==> src/rtl/imm_ext_pkg.sv <==
// Shared types and instruction-field positions for the immediate-generation unit.
package imm_ext_pkg;

    typedef enum logic [1:0] {
        IMM_DP  = 2'b00,
        IMM_MEM = 2'b01,
        IMM_BR  = 2'b10,
        IMM_S12 = 2'b11
    } imm_src_e;

    typedef enum logic [1:0] {
        IDLE = 2'b00,
        ROT  = 2'b01,
        HOLD = 2'b10
    } state_e;

    localparam int unsigned ROT_LSB  = 8;
    localparam int unsigned ROT_MSB  = 11;
    localparam int unsigned IMM8_MSB = 7;
    localparam int unsigned BR_MSB   = 23;

    // Rotate distance is 2 * rot4, so at most 30.
    localparam int unsigned RCNT_W = 5;

    function automatic logic [RCNT_W-1:0] rot_amount(input logic [ROT_MSB-ROT_LSB:0] rot4);
        return {rot4, 1'b0};
    endfunction

endpackage

==> src/rtl/imm_rot_step.sv <==
// Combinational rotate-right of DATA_W bits by 0..ROT_STEP positions.
module imm_rot_step #(
    parameter int unsigned DATA_W   = 32,
    parameter int unsigned ROT_STEP = 8
) (
    input  logic [DATA_W-1:0]          din,
    input  logic [$clog2(ROT_STEP):0]  amt,
    output logic [DATA_W-1:0]          dout
);

    logic [31:0] lsh;

    // A left shift by DATA_W yields zero, so amt == 0 passes din through.
    assign lsh  = DATA_W - 32'(amt);
    assign dout = (din >> amt) | (din << lsh);

endmodule

==> src/rtl/imm_ext_unit.sv <==
// Handshaked immediate generator with iterative DP rotation.
// Define IMM_EXT_CARRY_EN to add the rot_carry shifter carry-out port.
module imm_ext_unit
    import imm_ext_pkg::*;
#(
    parameter int unsigned DATA_W   = 32,
    parameter int unsigned ROT_STEP = 8
) (
    input  logic              clk,
    input  logic              reset,
    input  logic              in_valid,
    output logic              in_ready,
    input  logic [1:0]        imm_src,
    input  logic [23:0]       imm_in,
    output logic              out_valid,
    input  logic              out_ready,
    output logic [DATA_W-1:0] imm_out,
    output logic              busy
`ifdef IMM_EXT_CARRY_EN
    ,
    output logic              rot_carry
`endif
);

    localparam int unsigned SW = $clog2(ROT_STEP) + 1;

    state_e            state;
    logic [DATA_W-1:0] work;
    logic [DATA_W-1:0] pre;
    logic [DATA_W-1:0] rotated;
    logic [RCNT_W-1:0] rem;
    logic [RCNT_W-1:0] rem_load;
    logic [RCNT_W-1:0] rem_next;
    logic [SW-1:0]     step;
    logic              accept;

    always_comb begin
        in_ready = 1'b0;
        unique case (state)
            IDLE:    in_ready = 1'b1;
            ROT:     in_ready = 1'b0;
            HOLD:    in_ready = out_ready;
            default: in_ready = 1'b0;
        endcase
    end

    assign accept = in_valid && in_ready;

    always_comb begin
        pre      = '0;
        rem_load = '0;
        unique case (imm_src_e'(imm_src))
            IMM_DP: begin
                pre      = {{(DATA_W-IMM8_MSB-1){1'b0}}, imm_in[IMM8_MSB:0]};
                rem_load = rot_amount(imm_in[ROT_MSB:ROT_LSB]);
            end
            IMM_MEM: pre = {{(DATA_W-12){1'b0}}, imm_in[11:0]};
            IMM_BR:  pre = {{(DATA_W-BR_MSB-3){imm_in[BR_MSB]}}, imm_in[BR_MSB:0], 2'b00};
            IMM_S12: pre = {{(DATA_W-12){imm_in[11]}}, imm_in[11:0]};
            default: pre = '0;
        endcase
    end

    always_comb begin
        if (32'(rem) > ROT_STEP) step = SW'(ROT_STEP);
        else                     step = SW'(rem);
    end

    assign rem_next = rem - RCNT_W'(step);

    imm_rot_step #(
        .DATA_W   (DATA_W),
        .ROT_STEP (ROT_STEP)
    ) u_rot_step (
        .din  (work),
        .amt  (step),
        .dout (rotated)
    );

    always_ff @(posedge clk or posedge reset) begin
        if (reset) begin
            state     <= IDLE;
            work      <= '0;
            rem       <= '0;
            imm_out   <= '0;
            out_valid <= 1'b0;
            busy      <= 1'b0;
        end else if (accept) begin
            // Covers both a fresh request in IDLE and consume-plus-accept in HOLD.
            work <= pre;
            rem  <= rem_load;
            if (rem_load != '0) begin
                state     <= ROT;
                busy      <= 1'b1;
                out_valid <= 1'b0;
            end else begin
                state     <= HOLD;
                imm_out   <= pre;
                out_valid <= 1'b1;
            end
        end else begin
            unique case (state)
                ROT: begin
                    work <= rotated;
                    rem  <= rem_next;
                    if (rem_next == '0) begin
                        state     <= HOLD;
                        imm_out   <= rotated;
                        out_valid <= 1'b1;
                        busy      <= 1'b0;
                    end
                end
                HOLD: begin
                    if (out_ready) begin
                        state     <= IDLE;
                        out_valid <= 1'b0;
                    end
                end
                default: ;
            endcase
        end
    end

`ifdef IMM_EXT_CARRY_EN
    // Only a finished nonzero DP rotation produces a carry; every load clears it.
    always_ff @(posedge clk or posedge reset) begin
        if (reset) begin
            rot_carry <= 1'b0;
        end else if (accept) begin
            rot_carry <= 1'b0;
        end else if (state == ROT && rem_next == '0) begin
            rot_carry <= rotated[DATA_W-1];
        end
    end
`else
    // Without the carry port the rotator result feeds imm_out only.
`endif

endmodule

==> config.mk <==
export PLATFORM = asap7
export DESIGN_NAME = imm_ext_unit
export DESIGN_NICKNAME = d
export VERILOG_FILES = /design/src/rtl/imm_ext_pkg.sv /design/src/rtl/imm_rot_step.sv /design/src/rtl/imm_ext_unit.sv
export SDC_FILE = /design/constraint.sdc
export NUM_CORES = 1
export LEC_CHECK = 0
export ABC_CLOCK_PERIOD_IN_PS = 580
export BUFFER_PORTS_ARGS = -buffer_cell BUFx2_ASAP7_75t_R
export CAP_MARGIN = 5
export CELL_PAD_IN_SITES_DETAIL_PLACEMENT = 1
export CELL_PAD_IN_SITES_GLOBAL_PLACEMENT = 2
export CORE_MARGIN = 1
export CORE_UTILIZATION = 35
export CORNER = WC
export CTS_CLUSTER_SIZE = 8
export DETAILED_ROUTE_END_ITERATION = 16
export GPL_TIMING_DRIVEN = 0
export PLACE_DENSITY = 0.83
export SETUP_SLACK_MARGIN = 2.0
export SLEW_MARGIN = 10
export SYNTH_ARGS = -nofsm -noshare
export SYNTH_HDL_FRONTEND = slang
export SYNTH_HIERARCHICAL = 1
export SYNTH_MINIMUM_KEEP_SIZE = 0
export SYNTH_SLANG_ARGS = --single-unit
==> constraint.sdc <==
# times in ps, capacitances in fF
create_clock -name clk -period 580 [get_ports clk]
set_clock_uncertainty 20 [all_clocks]
set_input_delay 174 -clock clk [delete_from_list [all_inputs] [get_ports clk]]
set_output_delay 174 -clock clk [all_outputs]
set_load 1 [all_outputs]
==> impl_metrics.py <==
metrics = {
    "cells_and_area": {
        "post_route_cells_drive_above_1_share_pct": 42.47,
        "register_area_um2": 27.29,
        "design.final.nets": 988,
        "layout.cell_area.non_filler_um2": 111.6,
        "diodes_inserted": 0,
        "area_occupied_by_multi_input_gates_um2": 54.68,
        "area_delta_synth_final_pct": 22.46,
        "final_common_cell": "BUFx2_ASAP7_75t_R",
        "layout.filler_cells": 1791,
        "commonest_cells_after_routing_fill_and_taps_aside": "117 x BUFx2_ASAP7_75t_R, 106 x INVx1_ASAP7_75t_R, 82 x OA21x2_ASAP7_75t_R",
        "layout.core_utilization_pct": 43.52,
    },
    "clocking": {
        "cts.hold.buffers_added": 0,
        "cts_root_buf": "BUFx4_ASAP7_75t_R",
        "clk-insertion-delay-late_ps": 99,
        "clock_tree.buffer_depth": 2,
        "worst_setup_hold_path_clk_slew_ps": 46,
        "numCtsBuffers": 9,
        "tritoncts": "done",
        "cts_sinks": 72,
        "cts.htree.levels": 3,
    },
    "route": {
        "antenna_violation_net_count_after_detailed_routing": 0,
        "detailed_route_wire_length_per_cell_um": 2.746,
        "wl_mm": 2.968,
        "detailedRoute.firstPassIterationCount": 4,
        "detail_route.drc_violations": 0,
        "vias": 8095,
        "m3WireLength_mm": 1.507,
        "post_drt_via_cell_ratio": 7.488,
        "drt_iter0_drc": 162,
        "detailroute.wirelength.m4_um": 274,
        "wl_m2_mm": 1.137,
    },
    "logic_synthesis": {
        "yosys_warnings": 33,
        "netlist_area_um2": 91.10,
        "flops_latches_synth": 72,
        "seq_area_frac_synth_pct": 29.96,
        "post_synth_num_cell_types": 33,
        "synthCells": 766,
        "synthesis.area_per_instance_um2": 0.1189,
    },
    "placed_design": {
        "place_congestion": 0.6415,
        "placement.cell_area_um2": 103.6,
        "port_buffers": 64,
        "detailed_place_hpwl_mm": 2.250,
    },
    "sta": {
        "worst_slack_ps": -60.09,
        "fmaxAchievable_mhz": 1562,
        "hold_slack_ps": 63.68,
        "slew_headroom_pct": 41.61,
        "final.setup.tns_ps": -1318,
        "finalCriticalPeriod_ps": 640.1,
        "fin_crit_share_pct": 110.4,
        "worstMarginPinSlew_ps": 186.9,
        "setup-violations-final": 58,
        "setup_repair_after_global_routing_missed_its_margin": "yes",
        "final-hold-violation-count": 0,
        "final-max-slew-violation-count": 0,
    },
    "critical_path": {
        "cp_cell_sequence": "BUFx3 -> AND3x4 -> INVx5 -> BUFx6f -> OA211x2 -> OR3x1 -> OA211x2 -> AOI21x1 -> OR2x2 -> OA31x2 -> AND2x2 -> AO21x1",
        "worst_setup_path_start_kind": "flop",
        "largest_fanout_on_the_critical_path": 10,
        "worstSetupPathType": "flop to flop",
        "worst_path_dominant_cell_family": "compound AO/OA/AOI/OAI gates",
        "critical-path-max-stage-delay_ps": 102,
        "cp_data_arrival_time_ps": 687,
        "critical_path.most_common_cell": "OA211x2_ASAP7_75t_R",
        "critPathBufInv": 3,
        "crit_path_top_delay_cell": "DFFASRHQNx1_ASAP7_75t_R",
        "timing.critical_path.to_type": "flop",
        "cp_data_required_time_ps": 627,
    },
    "min_path": {
        "hold_class": "primary input to asynchronous set/reset pin",
    },
    "grt": {
        "global_route_wire_length_before_repair_mm": 4.351,
        "maximum_number_of_pins_on_one_net_before_global_route_repair": 35,
        "grt_remaining_overflow": 0,
        "vias_in_the_first_global_route": 7454,
        "global_route.usage.total_pct": 10.99,
    },
    "pwr": {
        "max-vdd-ir-drop_mv": 3.431,
        "p_leak_uw": 1.280,
        "pwr_density_cell_nw_per_um2": 10260,
    },
    "die": {
        "dieArea_um2": 328.8,
        "floorplan.initialDensity_pct": 35.54,
        "boundaryPins": 65,
        "fp.dieH_um": 18.13,
        "core-area_um2": 256.3,
        "die_x_um": 18.13,
        "std_cell_rows": 59,
    },
    "run": {
        "cap_violations": 0,
    },
    "run_status": {
        "status": "complete, but fails checks",
        "violated_checks": "setup timing",
    },
}
[per-stage QoR]
step           setup WS (ps)  total power, µW  cells
2_1_floorplan         -36.37            879.2    837
4_1_cts               -54.36             1140   1074
6_report              -60.09             1145   1081
3_3_place_gp          -136.3             1026   1019
3_5_place_dp          -133.6             1029   1021
5_1_grt               -70.45             1190   1081
[sequential cells by signal (all words and copies together), names as in the netlist]
register	flops
imm_out	32
state	2
rem	5
busy	1
work	32
[area by class of cell]
type                       instances  share of cell area (%)
timing repair buffer             109                   8.705
tap                              118                   3.085
sequential                        72                   24.47
clock inverter                     6                  0.6535
buffer                            62                   5.855
inverter                         110                   4.457
tie                               72                   2.823
timing repair inverter             1                 0.05228
multi-input combinational        521                   49.01
clock buffer                      10                  0.8888
[synthesized netlist by cell type, drive strengths merged]
cell type / number / area share [%]
INV: 110 / 5.3
OA21: 82 / 9.2
DFFASRHQN: 72 / 30
NAND2: 71 / 6.8
OA211: 69 / 8.8
AO21: 67 / 6.4
BUF: 62 / 5.5
OR3: 38 / 3.7
NOR2: 31 / 3.0
AND2: 24 / 2.4
AO221: 23 / 3.7
AOI21: 23 / 2.9
AND3: 19 / 1.8
OR2: 19 / 1.8
OAI21: 17 / 2.2
AOI211: 10 / 1.9
OA31: 6 / 1.4
AO32: 4 / 0.51
OR4: 4 / 0.45
NAND3: 3 / 0.53
AND4: 2 / 0.22
AO22: 2 / 0.29
OA22: 2 / 0.32
OAI22: 2 / 0.32
AO222: 1 / 0.19
AOI22: 1 / 0.16
OA33: 1 / 0.16
TIEHI: 1 / 0.048
[per-layer routing]
layer  track usage [%]  share of wire, %
M2               25.86                38
M3               23.21                51
M4               2.436               9.2
M5               1.824               1.6
M6                   0                 0
M7                   0                 0
[path summary, 6_finish.rpt]
check	depth (start not counted)	from	to	slack (ps)
max in group asynchronous	3	reset	work[2]	375
worst min register to register	2	imm_out[21]	imm_out[21]	82
min in group clk	2	imm_out[21]	imm_out[21]	82
worst max register to register	12	rem[3]	work[4]	-60
worst max-delay path	12	rem[3]	work[4]	-60
worst min-delay path	2	reset	imm_out[18]	64
[power by group]
group / internal (µW) / switching (µW)
clock: 27.6 / 49.2
sequential: 203 / 34.6
combinational: 418 / 411
[cells by family (layout without fill, tap and decap cells)]
family                 Yosys count  in the layout  share of synthesized area [%]
DFF                             72             72                          29.96
other                            1             72                        0.04802
buffers and inverters          172            298                          10.74
and+or+nand+nor                211            211                          20.68
AOI/OAI and AO/OA              310            310                          38.57
[repair_timing]
action / in CTS / in global routing
pin swaps: 37 / 23
endpoints found under the setup margin: 64 / 63
gates cloned: 2 / 1
setup buffers: 35 / 8
gates resized for setup: 68 / 14
Power figures use the tool's default switching activity.
